### config.mk
export PLATFORM = asap7
export DESIGN_NAME = serial_subtractor_flat
export DESIGN_NICKNAME = d
export VERILOG_FILES = /design/src/rtl/sub_pkg.sv /design/src/rtl/serial_subtractor_if.sv /design/src/rtl/full_subtractor.sv /design/src/rtl/serial_subtractor.sv /design/src/flat_wrapper.sv
export SDC_FILE = /design/constraint.sdc
export NUM_CORES = 1
export LEC_CHECK = 0
export ABC_CLOCK_PERIOD_IN_PS = 240
export BUFFER_PORTS_ARGS = -buffer_cell BUFx2_ASAP7_75t_R
export CORE_MARGIN = 3
export CORE_UTILIZATION = 55
export CORNER = BC
export CTS_CLUSTER_SIZE = 8
export DETAILED_ROUTE_END_ITERATION = 7
export PLACE_DENSITY = 0.75
export SLEW_MARGIN = 10
export SYNTH_ARGS = -nofsm -noshare
export SYNTH_HDL_FRONTEND = slang
export SYNTH_SLANG_ARGS = --single-unit
### constraint.sdc
# times in ps, capacitances in fF
create_clock -name clk -period 240 [get_ports clk]
set_clock_uncertainty 20 [all_clocks]
set_input_delay 0 -clock clk [delete_from_list [all_inputs] [get_ports clk]]
set_output_delay 0 -clock clk [all_outputs]
set_load 1 [all_outputs]
### src/rtl/sub_pkg.sv
// Shared types and constants for the bit-serial subtractor.
package sub_pkg;

    localparam int unsigned DEF_WIDTH = 4;

    typedef enum logic [1:0] {
        IDLE,
        SHIFT,
        DONE
    } state_t;

    // Bit-counter width: $clog2(n), never narrower than one bit.
    function automatic int unsigned cnt_width(input int unsigned n);
        return (n < 2) ? 1 : $clog2(n);
    endfunction

endpackage

### src/rtl/serial_subtractor_if.sv
// Request/result bundle for the serial subtractor.
interface serial_subtractor_if
    import sub_pkg::*;
#(
    parameter int unsigned N = DEF_WIDTH
);

    logic         start;
    logic [N-1:0] A;
    logic [N-1:0] B;
    logic         Bin;
    logic [N-1:0] Diff;
    logic         Bout;
    logic         busy;
    logic         done;

    modport master (
        output start, A, B, Bin,
        input  Diff, Bout, busy, done
    );

    modport slave (
        input  start, A, B, Bin,
        output Diff, Bout, busy, done
    );

endinterface

### src/rtl/full_subtractor.sv
// One-bit full subtractor: d = a - b - bin, bout = borrow out.
module full_subtractor (
    input  logic a,
    input  logic b,
    input  logic bin,
    output logic d,
    output logic bout
);

    // Difference and borrow for a single bit position.
    always_comb begin
        d    = a ^ b ^ bin;
        bout = (~a & b) | (~(a ^ b) & bin);
    end

endmodule

### src/rtl/serial_subtractor.sv
// Bit-serial unsigned subtractor: Diff = A - B - Bin, one bit per cycle, LSB first.
module serial_subtractor
    import sub_pkg::*;
#(
    parameter int unsigned N = DEF_WIDTH
) (
    input  logic                clk,
    input  logic                rst_n,
    serial_subtractor_if.slave  bus
);

    localparam int unsigned      CW   = cnt_width(N);
    localparam logic [CW-1:0]    LAST = CW'(N - 1);

    state_t        state_q, state_d;
    logic [CW-1:0] cnt_q, cnt_d;
    logic          br_q, br_d;
    logic [N-1:0]  a_q, a_d;
    logic [N-1:0]  b_q, b_d;
    logic [N-1:0]  res_q, res_d;
    logic [N-1:0]  diff_q, diff_d;
    logic          bout_q, bout_d;
    logic          busy_q, busy_d;
    logic          done_q, done_d;

    logic          fs_d;
    logic          fs_bout;

    full_subtractor u_fs (
        .a    (a_q[0]),
        .b    (b_q[0]),
        .bin  (br_q),
        .d    (fs_d),
        .bout (fs_bout)
    );

    // Next-state, datapath and registered-output logic.
    // The result/done registers are loaded from the DONE state itself, so the
    // done pulse lands on the cycle the next operation (if any) is accepted.
    always_comb begin
        state_d = state_q;
        cnt_d   = cnt_q;
        br_d    = br_q;
        a_d     = a_q;
        b_d     = b_q;
        res_d   = res_q;
        diff_d  = diff_q;
        bout_d  = bout_q;
        busy_d  = 1'b0;
        done_d  = 1'b0;

        case (state_q)
            IDLE, DONE: begin
                if (state_q == DONE) begin
                    diff_d = res_q;
                    bout_d = br_q;
                    done_d = 1'b1;
                end
                if (bus.start) begin
                    a_d     = bus.A;
                    b_d     = bus.B;
                    br_d    = bus.Bin;
                    cnt_d   = '0;
                    res_d   = '0;
                    state_d = SHIFT;
                    busy_d  = 1'b1;
                end else begin
                    state_d = IDLE;
                end
            end
            SHIFT: begin
                a_d   = a_q >> 1;
                b_d   = b_q >> 1;
                br_d  = fs_bout;
                res_d = {fs_d, res_q[N-1:1]};
                cnt_d = cnt_q + CW'(1);
                if (cnt_q == LAST) begin
                    state_d = DONE;
                end else begin
                    busy_d  = 1'b1;
                end
            end
            default: begin
                state_d = IDLE;
            end
        endcase
    end

    // State and datapath registers with synchronous active-low reset.
    always_ff @(posedge clk) begin
        if (!rst_n) begin
            state_q <= IDLE;
            cnt_q   <= '0;
            br_q    <= 1'b0;
            a_q     <= '0;
            b_q     <= '0;
            res_q   <= '0;
            diff_q  <= '0;
            bout_q  <= 1'b0;
            busy_q  <= 1'b0;
            done_q  <= 1'b0;
        end else begin
            state_q <= state_d;
            cnt_q   <= cnt_d;
            br_q    <= br_d;
            a_q     <= a_d;
            b_q     <= b_d;
            res_q   <= res_d;
            diff_q  <= diff_d;
            bout_q  <= bout_d;
            busy_q  <= busy_d;
            done_q  <= done_d;
        end
    end

    assign bus.Diff = diff_q;
    assign bus.Bout = bout_q;
    assign bus.busy = busy_q;
    assign bus.done = done_q;

endmodule

### src/flat_wrapper.sv
// flat-port wrapper written by rule: the top's interface ports become plain ports
module serial_subtractor_flat import sub_pkg::*;
#(
    parameter int unsigned N = DEF_WIDTH
)
  (clk, rst_n, bus_start, bus_A, bus_B, bus_Bin, bus_Diff, bus_Bout, bus_busy, bus_done);
  serial_subtractor_if #(.N(N)) bus_i ();
  input  logic clk;
  input  logic rst_n;
  input wire logic [$bits(bus_i.start)-1:0] bus_start;
  input wire logic [$bits(bus_i.A)-1:0] bus_A;
  input wire logic [$bits(bus_i.B)-1:0] bus_B;
  input wire logic [$bits(bus_i.Bin)-1:0] bus_Bin;
  output wire logic [$bits(bus_i.Diff)-1:0] bus_Diff;
  output wire logic [$bits(bus_i.Bout)-1:0] bus_Bout;
  output wire logic [$bits(bus_i.busy)-1:0] bus_busy;
  output wire logic [$bits(bus_i.done)-1:0] bus_done;
  assign bus_i.start = bus_start;
  assign bus_i.A = bus_A;
  assign bus_i.B = bus_B;
  assign bus_i.Bin = bus_Bin;
  assign bus_Diff = bus_i.Diff;
  assign bus_Bout = bus_i.Bout;
  assign bus_busy = bus_i.busy;
  assign bus_done = bus_i.done;
  serial_subtractor #(.N(N)) u_core (.clk(clk), .rst_n(rst_n), .bus(bus_i));
endmodule
# After elaboration in Yosys (flattened, before gate mapping)
# Index checks and enable logic that the tools add are counted.
# op_classes
bitwise	7
eq_ne	5
muxes	17
add_sub_neg	1
reduce_logical	6
# ops
op	n
one-hot mux 4 bit (2 select lines)	3
2-to-1 mux 4 bit	3
one-hot mux 2 bit (2 select lines)	2
AND reduction 2 bit	3
2-to-1 mux 1 bit	5
equality test 2 bit, second input constant	2
2-to-1 mux 2 bit	2
one-hot mux 1 bit (2 select lines)	2
adder 2 x 1 -> 2 bit, second input constant	1
bitwise AND 1 bit	2
equality test 2 x 1 -> 1 bit, second input constant	1
zero test 2 bit	1
inequality test 2 x 1 -> 1 bit, second input constant	1
inequality test 2 bit, second input constant	1
NOT 1 bit	2
nonzero test 2 bit	1
OR reduction 2 bit	1
XOR 1 bit	2
bitwise OR 1 bit	1
# word_totals
register_bits	24
output_inout_bits	7
wordCells	46
input_bits	12

# Depth between registers and ports, before layout
# Gate-level depths: netlist of the first run.
# logic_depth
word_depth	5
mapped_depth	5
ltp_nobuf	5

# Modules after synthesis
# A second synthesis of the first run with hierarchy kept.
# unflattened
cells_unflattened	126
area_unflattened_um2	16.300
# by_module_without_submodules
module	seq_area_each_um2	n_inst	cells_per_inst	area_each_um2
serial_subtractor	6.998	1	123	15.951
full_subtractor	0.000	1	3	0.350

# Least setup slack after synthesis of the first run
# OpenSTA, ideal clock, no wires.
# synth_timing
path_type	register -> register
startpoint	register u_core.state_q[0]
endpoint	register u_core.br_q
path_buffers	1
path_stages_with_launch	5
synth_period_minus_slack_ps	159.0
path_slack_ps	81.0
required_time_ps	204.8
setup_ps	15.2
arrival_time_ps	123.8
cell_sequence	DFFHQNx1 -> BUFx6f -> AND3x1 -> AO221x1 -> AND3x2
# synth_via
elab_chain_len	4
word_cells_on_any_way	8
classes_between	eq/ne: 3; mux: 1; reduce/logical: 4
# synth_lines
item	line_no	source
start: declaration	serial_subtractor.sv:15	state_t state_q, state_d;
start signal: assignment	serial_subtractor.sv:103	state_q <= state_d;
equality test 2 bit / zero test 2 bit (equally long branches)	serial_subtractor.sv:52	case (state_q)
OR reduction 2 bit	serial_subtractor.sv:52	
inequality test 2 bit (no line) / nonzero test 2 bit (equally long branches)	-	
AND reduction 2 bit (no line)	-	
end signal: assignment	serial_subtractor.sv:105	br_q <= br_d;
end: declaration	serial_subtractor.sv:17	logic br_q, br_d;
# Several ways; a longest one is shown, not always the timed one.
# A chain may end at the register's enable or synchronous reset.

# Worst setup path after layout of the first run
# Ends and elaborated chain as after synthesis.

==> qor.txt, run 1 <==
status -> complete, no violations
crit-path max FO -> 12
Syn Nets -> 138
hold crit path type -> input pin to flop
critical path endpoint category -> flop
Clock power frac -> 24.8%
DP Wirelength -> 218.3 µm
sequential share of the synthesized area -> 42.97%
sequential power share -> 54.8%
crit-path cells -> BUFx3 -> AND3x1 -> BUFx2 -> AO221x1 -> BUFx2 -> AND3x2 -> BUFx2
ant diodes -> 0
Via density -> 6.128
Sw Ratio -> 25.90%
PD cells -> 13990 nW/µm²
crit share post-route -> 92.34%
via count -> 1342
setup TNS -> 0 ps
post-CTS setup buffer count -> 0
GR Util All Layers -> 3.246%
top cell type by total area after synthesis -> DFFHQNx1
die area -> 130.9 µm²
number of global-route vias before repair -> 1317
CTS sink cnt -> 24
most used cell, CP -> BUFx2
H-Tree Depth -> 1
PortBufs -> 18
Resize count post-CTS -> 0
Yosys cell types -> 20
drc violations -> 0
fmax -> 4512 MHz
Clk Latency, worst-skew pair -> 36 ps
Pleak -> 0.01357 µW
NetSw -> 77.24 µW
CTS tree -> done
#FFs+latches synth -> 24
CP max stage delay -> 72 ps
io pins -> 19
slack of the critical path -> 18.38 ps
total core area -> 27.70 µm²
nets@finish -> 195
clk slew on worst S/H paths -> 31 ps
Int Power -> 220.9 µW
Routed WL -> 363 µm
Crit Path Category -> flop to flop
commonest non-fill, non-tap cells in the layout -> 63 x BUFx2, 24 x DFFHQNx1, 23 x INVx1
root buf cell -> BUFx2
Yosys warnings -> 1
Final Cell Area -> 21.32 µm²
Die Span X -> 11.44 µm
CTS buffer count -> 3
combinational power share -> 20.4%
synthesized instance count -> 125
ratio of cells with drive above 1 in the final layout -> 59.67%
crit path launch type -> flop
Max Transition Viols Final -> 0
Antenna Nets Post-Route -> 0
Die Y -> 11.44 µm
minimum clock period -> 221.6 ps
1st-iter DRT viols -> 51
WP data arrival -> 231 ps
pre-CTS setup slack -> 56.54 ps
max-cap viol count -> 0
Final Total Pwr -> 298.2 µW
routability cong. -> 0.4678
RSZ-0062 raised after global routing -> no
Mean Syn Cell Area -> 0.1303 µm²
Final Hold Viols -> 0
Critical Path RT -> 249 ps
Post-DP Area -> 17.92 µm²
final setup vio count -> 0
site row count -> 19
Worst-Margin Slew -> 74.69 ps
largest net degree at the start of global routing -> 22
most common library cell in the layout ignoring fill and taps -> BUFx2
Rel. slew slack -> 76.66%
GR Overflow Total -> 0
Clock Path Buffers -> 2
top-area cell type share of the netlist area -> 42.97%
area delta synth->final -> 30.89%
Routed wire per std cell -> 1.658 µm
top cells by area, synth -> DFFHQNx1 43%, OA211x2 14%, OA21x2 9.4%
Mapped Area -> 16.29 µm²
worst vdd ir -> 6973 µV
Slowest-stage cell, CP -> DFFHQNx1
first-pass GRT wire length -> 587 µm
drt first pass iters -> 2
Initial Utilization -> 58.79%
==> sequential cells by signal, summed over array words and instances (netlist names) <==
| register | count |
|---|---|
| u_core.state_q | 2 |
| u_core.br_q | 1 |
| u_core.res_q | 4 |
| u_core.a_q | 4 |
| u_core.bus.Bout | 1 |
| u_core.cnt_q | 2 |
| u_core.b_q | 4 |
| u_core.bus.done | 1 |
| u_core.bus.Diff | 4 |
| u_core.bus.busy | 1 |
==> layer usage <==
| layer | wire [µm] | GRT usage, % | part of all wire [%] |
|---|---|---|---|
| M7 | 0 | 0 | 0 |
| M6 | 0 | 0 | 0 |
| M2 | 129 | 6.563 | 36 |
| M4 | 35 | 1.279 | 9.6 |
| M3 | 177 | 6.613 | 49 |
| M5 | 20 | 1.259 | 5.5 |
==> layout make-up <==
type | instances | area (µm²)
inverter | 25 | 1.137
clock buffer | 4 | 0.3353
timing repair buffer | 62 | 4.549
fill | 132 | 6.386
multi-input combinational | 66 | 7.188
tap | 38 | 1.108
sequential | 24 | 6.998
==> power by group through the flow <==
stage / logic (µW) / clock network [µW] / registers (µW)
floorplan: 39.4 / 0 / 168
global placement: 41.8 / 0 / 169
detailed placement: 42.2 / 0 / 169
CTS: 59.7 / 73.7 / 163
global route: 63.4 / 76.9 / 164
finish: 60.9 / 73.9 / 163
==> worst max-delay path: cells and delay by family (launching register included) <==
| family | cells | cell delay (ps) |
|---|---|---|
| buffers and inverters | 4 | 68 |
| flip-flops | 1 | 72 |
| AND/OR/NAND/NOR | 2 | 39 |
| AO/OA/AOI/OAI | 1 | 13 |
==> final timing paths <==
kind | startpoint | to | slack (ps) | cells after the start
min | rst_n | u_core.br_q | 5 | 5
max reg2reg | u_core.state_q[0] | u_core.br_q | 18 | 7
max | u_core.state_q[0] | u_core.br_q | 18 | 7
min reg2reg | u_core.bus.Diff[1] | u_core.bus.Diff[1] | 33 | 2
==> repair_timing <==
item / 4_1_cts / 5_1_grt
hold buffers: 42 / 0
endpoints found under the setup margin: 0 / 0
hold endpoints to repair: 24 / 0
==> cells by family after synthesis <==
| family | after synthesis | synth area share [%] |
|---|---|---|
| flops | 24 | 42.97 |
| buf+inv | 35 | 12.89 |
| compound gates | 43 | 30.26 |
| simple gates | 22 | 12.62 |
| fa+ha+maj | 1 | 1.253 |
==> through the flow <==
step	hold WS [ps]	std cells	util, %
final	4.879	219	76.95
after global routing	6.343	219	76.95
after CTS	3.747	219	76.95
after detailed placement	8.046	173	64.68
after global placement	7.756	173	64.68
after floorplan	-14.34	125	-
==> synth_stat cells <==
library cell / count
OR3x1: 6
INVx1: 23
AO221x1: 1
BUFx2: 6
DFFHQNx1: 24
INVx2: 1
AND2x2: 2
NAND2x2: 1
OA211x2: 20
BUFx3: 1
AND5x1: 1
OA21x2: 15
INVx3: 1
AO32x1: 6
AND4x1: 2
BUFx6f: 3
FAx1: 1
AND3x2: 1
AND3x1: 9
OA31x2: 1
(Power assumes the default switching activity.)
==> run 2, diff against run 1 <==
--- a/config.mk
+++ b/config.mk
@@ -12,7 +12,7 @@
 export CORNER = BC
 export CTS_CLUSTER_SIZE = 8
 export DETAILED_ROUTE_END_ITERATION = 7
-export PLACE_DENSITY = 0.75
+export PLACE_DENSITY = 0.79
 export SLEW_MARGIN = 10
 export SYNTH_ARGS = -nofsm -noshare
 export SYNTH_HDL_FRONTEND = slang
==> qor.txt, run 2 (synthesis results as in run 1) <==
fmax -> 4877 MHz (was 4512 MHz)
pre-CTS setup slack -> 62.23 ps (was 56.54 ps)
root buf cell -> BUFx2 (unchanged)
Multi-input gate area -> 7.188 µm² (unchanged)
crit-path cells -> INVx3 -> AO221x1 -> BUFx2 -> AND3x2 -> BUFx2 (was BUFx3 -> AND3x1 -> BUFx2 -> AO221x1 -> BUFx2 -> AND3x2 -> BUFx2)
Crit. path cell count -> 5 (was 7)
uppermost layer routed -> M5 (unchanged)
clk slew on worst S/H paths -> 27 ps (was 31 ps)
Clock Path Buffers -> 2 (unchanged)
crit-path max FO -> 21 (was 12)
Critical Path RT -> 249 ps (about the same)
Slowest-stage cell, CP -> DFFHQNx1 (unchanged)
most common library cell in the layout ignoring fill and taps -> BUFx2 (unchanged)
max-cap viol count -> 0 (unchanged)
Max Transition Viols Final -> 0 (unchanged)
minimum clock period -> 205.1 ps (was 221.6 ps)
CP max stage delay -> 68 ps (was 72 ps)
most used cell, CP -> BUFx2 (unchanged)
drt first pass iters -> 2 (unchanged)
M4 Routed Length -> 41 µm (was 35 µm)
crit path launch type -> flop (unchanged)
CTS tree -> done (unchanged)
site row count -> 19 (unchanged)
Setup crit start -> u_core.state_q[0] (unchanged)
setup TNS -> 0 ps (unchanged)
Reg-to-Reg End -> u_core.br_q (unchanged)
total core area -> 27.70 µm² (unchanged)
Via density -> 6.284 (was 6.128)
Clk Latency, worst-skew pair -> 35 ps (was 36 ps)
Final Cell Area -> 21.20 µm² (was 21.32 µm²)
CP Capture Point -> u_core.br_q (unchanged)
nets@finish -> 195 (unchanged)
routability cong. -> 0.4677 (was 0.4678)
first-pass GRT wire length -> 589 µm (was 587 µm)
Routed WL -> 358 µm (was 363 µm)
area delta synth->final -> 30.17% (was 30.89%)
Initial Utilization -> 58.79% (unchanged)
hold crit path type -> input pin to flop (unchanged)
largest net degree at the start of global routing -> 22 (unchanged)
CP delay by family, top -> flip-flops (unchanged)
ant diodes -> 0 (unchanged)
RSZ-0062 raised after global routing -> no (unchanged)
Reg area -> 6.998 µm² (unchanged)
commonest non-fill, non-tap cells in the layout -> 63 x BUFx2, 24 x DFFHQNx1, 23 x INVx1 (unchanged)
FILL cells -> 136 (was 132)
Die Y -> 11.44 µm (unchanged)
die area -> 130.9 µm² (unchanged)
PD cells -> 13400 nW/µm² (was 13990 nW/µm²)
number of global-route vias before repair -> 1316 (was 1317)
status -> complete, no violations (unchanged)
WL M2 -> 122 µm (was 129 µm)
GR Overflow Total -> 0 (unchanged)
io pins -> 19 (unchanged)
reg2reg setup slack -> 35 ps (was 18 ps)
post-CTS setup buffer count -> 0 (unchanged)
CTS sink cnt -> 24 (unchanged)
CP bufs+invs -> 3 (was 4)
CTS buffer count -> 3 (unchanged)
ratio of cells with drive above 1 in the final layout -> 59.44% (was 59.67%)
final setup vio count -> 0 (unchanged)
GR Util All Layers -> 3.337% (was 3.246%)
via count -> 1370 (was 1342)
Die Span X -> 11.44 µm (unchanged)
Antenna Nets Post-Route -> 0 (unchanged)
routed wl M3 -> 172 µm (was 177 µm)
Final Hold Viols -> 0 (unchanged)
slack of the critical path -> 34.95 ps (was 18.38 ps)
Post-DP Area -> 17.92 µm² (unchanged)
Pleak -> 0.01349 µW (was 0.01357 µW)
WP data arrival -> 214 ps (was 231 ps)
Reg2Reg Depth -> 5 (was 7)
DP Wirelength -> 224.1 µm (was 218.3 µm)
worst vdd ir -> 6807 µV (was 6973 µV)
Rel. slew slack -> 77.18% (was 76.66%)
H-Tree Depth -> 1 (unchanged)
Critical R2R Launch -> u_core.state_q[0] (unchanged)
crit share post-route -> 85.44% (was 92.34%)
critical path endpoint category -> flop (unchanged)
1st-iter DRT viols -> 34 (was 51)
Crit Path Category -> flop to flop (unchanged)
Routed wire per std cell -> 1.642 µm (was 1.658 µm)
Worst-Margin Slew -> 73.03 ps (was 74.69 ps)
final core utilization -> 76.53% (was 76.95%)
drc violations -> 0 (unchanged)
PortBufs -> 18 (unchanged)
Hold Slack -> 6.604 ps (was 4.879 ps)
==> run 2: worst register-to-register path, stage delays in order, from the launching register on <==
cell and delay, ps:
DFFHQNx1 68, INVx3 33, AO221x1 33, BUFx2 13, AND3x2 19, BUFx2 13
==> run 2: final cells by class <==
| cell class | count | share of cell area [%] |
|---|---|---|
| Inverter | 25 | 5.365 |
| Tap cell | 38 | 5.227 |
| Sequential cell | 24 | 33.01 |
| Multi-Input combinational cell | 66 | 33.91 |
| Timing Repair Buffer | 62 | 21.46 |
| Clock buffer | 3 | 1.032 |
==> run 2: timing repair <==
action / 4_1_cts / 5_1_grt
resized for setup: 0 / 0
hold buffers: 42 / 0
hold endpoints to repair: 24 / 0
==> run 2: worst min path at each step <==
stage | from | endpoint | slack [ps] | cells past startpoint
final | rst_n | u_core.a_q[2] | 7 | 5
after global placement | bus_A[3] | u_core.a_q[3] | 8 | 3
after CTS | rst_n | u_core.a_q[2] | 5 | 5
after detailed placement | bus_A[3] | u_core.a_q[3] | 8 | 3
after floorplan | rst_n | u_core.state_q[1] | -14 | 1
after global routing | rst_n | u_core.br_q | 8 | 5
==> run 2: stage by stage <==
| step | total power (µW) | std cells |
|---|---|---|
| 6_report | 284.0 | 218 |
| 5_1_grt | 292.1 | 218 |
| 4_1_cts | 284.5 | 218 |
| 3_5_place_dp | 211.5 | 173 |
| 3_3_place_gp | 211.0 | 173 |
| 2_1_floorplan | 207.5 | 125 |
==> run 2: routing by layer <==
metal,up-vias,GRT usage (%)
M2,709,6.864
M4,14,1.279
M3,98,6.500
M7,-,0
M5,0,1.589
M6,0,0
M1,549,-
==> run 2: where the power goes <==
| part | switching, µW | internal [µW] |
|---|---|---|
| registers | 4.77 | 159 |
| clock network | 42.6 | 17.2 |
| logic | 25.8 | 35.2 |
| total | 73.1 | 211 |
==> run 3, diff against run 2 <==
--- a/config.mk
+++ b/config.mk
@@ -12,7 +12,9 @@
 export CORNER = BC
 export CTS_CLUSTER_SIZE = 8
 export DETAILED_ROUTE_END_ITERATION = 7
+export HOLD_SLACK_MARGIN = 15.0
 export PLACE_DENSITY = 0.79
+export RECOVER_POWER = 100
 export SLEW_MARGIN = 10
 export SYNTH_ARGS = -nofsm -noshare
 export SYNTH_HDL_FRONTEND = slang
==> qor.txt, run 3 (synthesis results as in run 1) <==
CTS tree -> done (unchanged)
status -> complete, no violations (unchanged)
drt first pass iters -> 4 (was 2)
Multi-input gate area -> 7.130 µm² (was 7.188 µm²)
max-cap viol count -> 0 (unchanged)
Via density -> 6.295 (was 6.284)
drc violations -> 0 (unchanged)
PortBufs -> 18 (unchanged)
Worst-Margin Slew -> 69.32 ps (was 73.03 ps)
PD cells -> 13280 nW/µm² (was 13400 nW/µm²)
ant diodes -> 0 (unchanged)
FILL cells -> 132 (was 136)
number of global-route vias before repair -> 1359 (was 1316)
1st-iter DRT viols -> 39 (was 34)
Final Total Pwr -> 286.5 µW (was 284.0 µW)
hold_buf cts -> 48 (was 42)
Max Transition Viols Final -> 0 (unchanged)
fmax -> 4590 MHz (was 4877 MHz)
Critical Path RT -> 249 ps (about the same)
H-Tree Depth -> 1 (unchanged)
Final Hold Viols -> 0 (unchanged)
CTS buffer count -> 3 (unchanged)
Clk Latency, worst-skew pair -> 35 ps (about the same)
final setup vio count -> 0 (unchanged)
routability cong. -> 0.4677 (unchanged)
root buf cell -> BUFx2 (unchanged)
die area -> 130.9 µm² (unchanged)
Routed WL -> 368 µm (was 358 µm)
Routed wire per std cell -> 1.643 µm (was 1.642 µm)
crit-path max FO -> 15 (was 21)
total core area -> 27.70 µm² (unchanged)
worst vdd ir -> 6284 µV (was 6807 µV)
crit share post-route -> 90.78% (was 85.44%)
Die Y -> 11.44 µm (unchanged)
most common library cell in the layout ignoring fill and taps -> BUFx2 (unchanged)
site row count -> 19 (unchanged)
Reg area -> 6.998 µm² (unchanged)
Resize count post-CTS -> 0 (unchanged)
nets@finish -> 201 (was 195)
DP Wirelength -> 224.1 µm (unchanged)
clk slew on worst S/H paths -> 28 ps (was 27 ps)
Antenna Nets Post-Route -> 0 (unchanged)
setup TNS -> 0 ps (unchanged)
RSZ-0062 raised after global routing -> no (unchanged)
hold crit path type -> input pin to flop (unchanged)
io pins -> 19 (unchanged)
Clock Path Buffers -> 2 (unchanged)
critical path endpoint category -> flop (unchanged)
via count -> 1410 (was 1370)
WP data arrival -> 227 ps (was 214 ps)
crit path launch type -> flop (unchanged)
minimum clock period -> 217.9 ps (was 205.1 ps)
ratio of cells with drive above 1 in the final layout -> 60.22% (was 59.44%)
largest net degree at the start of global routing -> 25 (was 22)
first-pass GRT wire length -> 604 µm (was 589 µm)
Crit Path Category -> flop to flop (unchanged)
Rel. slew slack -> 78.34% (was 77.18%)
post-CTS setup buffer count -> 0 (unchanged)
commonest non-fill, non-tap cells in the layout -> 69 x BUFx2, 24 x DFFHQNx1, 23 x INVx1 (was 63 x BUFx2, 24 x DFFHQNx1, 23 x INVx1)
GR Overflow Total -> 0 (unchanged)
Pleak -> 0.01373 µW (was 0.01349 µW)
CTS sink cnt -> 24 (unchanged)
Initial Utilization -> 58.79% (unchanged)
area delta synth->final -> 32.50% (was 30.17%)
Die Span X -> 11.44 µm (unchanged)
GR Util All Layers -> 3.403% (was 3.337%)
-- run 3: area by class of cell --
type                       instances  area share [%]
multi-input combinational         66           33.04
sequential                        24           32.43
timing repair buffer              68           23.11
inverter                          25           5.270
tap                               38           5.135
clock buffer                       3           1.014
-- run 3: power by group --
| part | total (µW) | switching, µW | internal, µW | leakage [µW] |
|---|---|---|---|---|
| Clock | 60.6 | 43.4 | 17.2 | 0.000130 |
| Combinational | 62.7 | 26.4 | 36.3 | 0.00967 |
| Sequential | 163 | 4.60 | 159 | 0.00392 |
-- run 3: worst paths after layout --
kind / endpoint / start / slack [ps] / cells after the start
max: u_core.br_q / u_core.state_q[0] / 22 / 5
min: u_core.b_q[3] / bus_B[3] / 16 / 7
max reg2reg: u_core.br_q / u_core.state_q[0] / 22 / 5
min reg2reg: u_core.bus.Diff[0] / u_core.bus.Diff[0] / 32 / 2
-- run 3: stage by stage --
stage	instances	worst slack [ps]	hold slack (ps)	utilization (%)	area, µm²
2_1_floorplan	125	80.98	-14.34	-	16.29
3_3_place_gp	173	63.27	7.520	64.68	17.92
3_5_place_dp	173	62.23	7.943	64.68	17.92
4_1_cts	224	38.95	15.42	78.11	21.64
5_1_grt	224	15.54	16.85	77.89	21.58
6_report	224	22.14	15.87	77.89	21.58
-- run 3: critical path, cell delays in order (launching register included) --
cell and delay, ps:
DFFHQNx1 66, NAND2x1 49, AO221x1 29, BUFx2 13, AND3x2 19, BUFx2 13
-- run 3: per-layer routing --
metal	wire length, µm	GRT usage (%)	part of all wire [%]
M5	27	1.799	7.3
M3	179	6.680	49
M6	0	0	0
M7	0	0	0
M4	37	1.279	10
M2	124	6.813	34
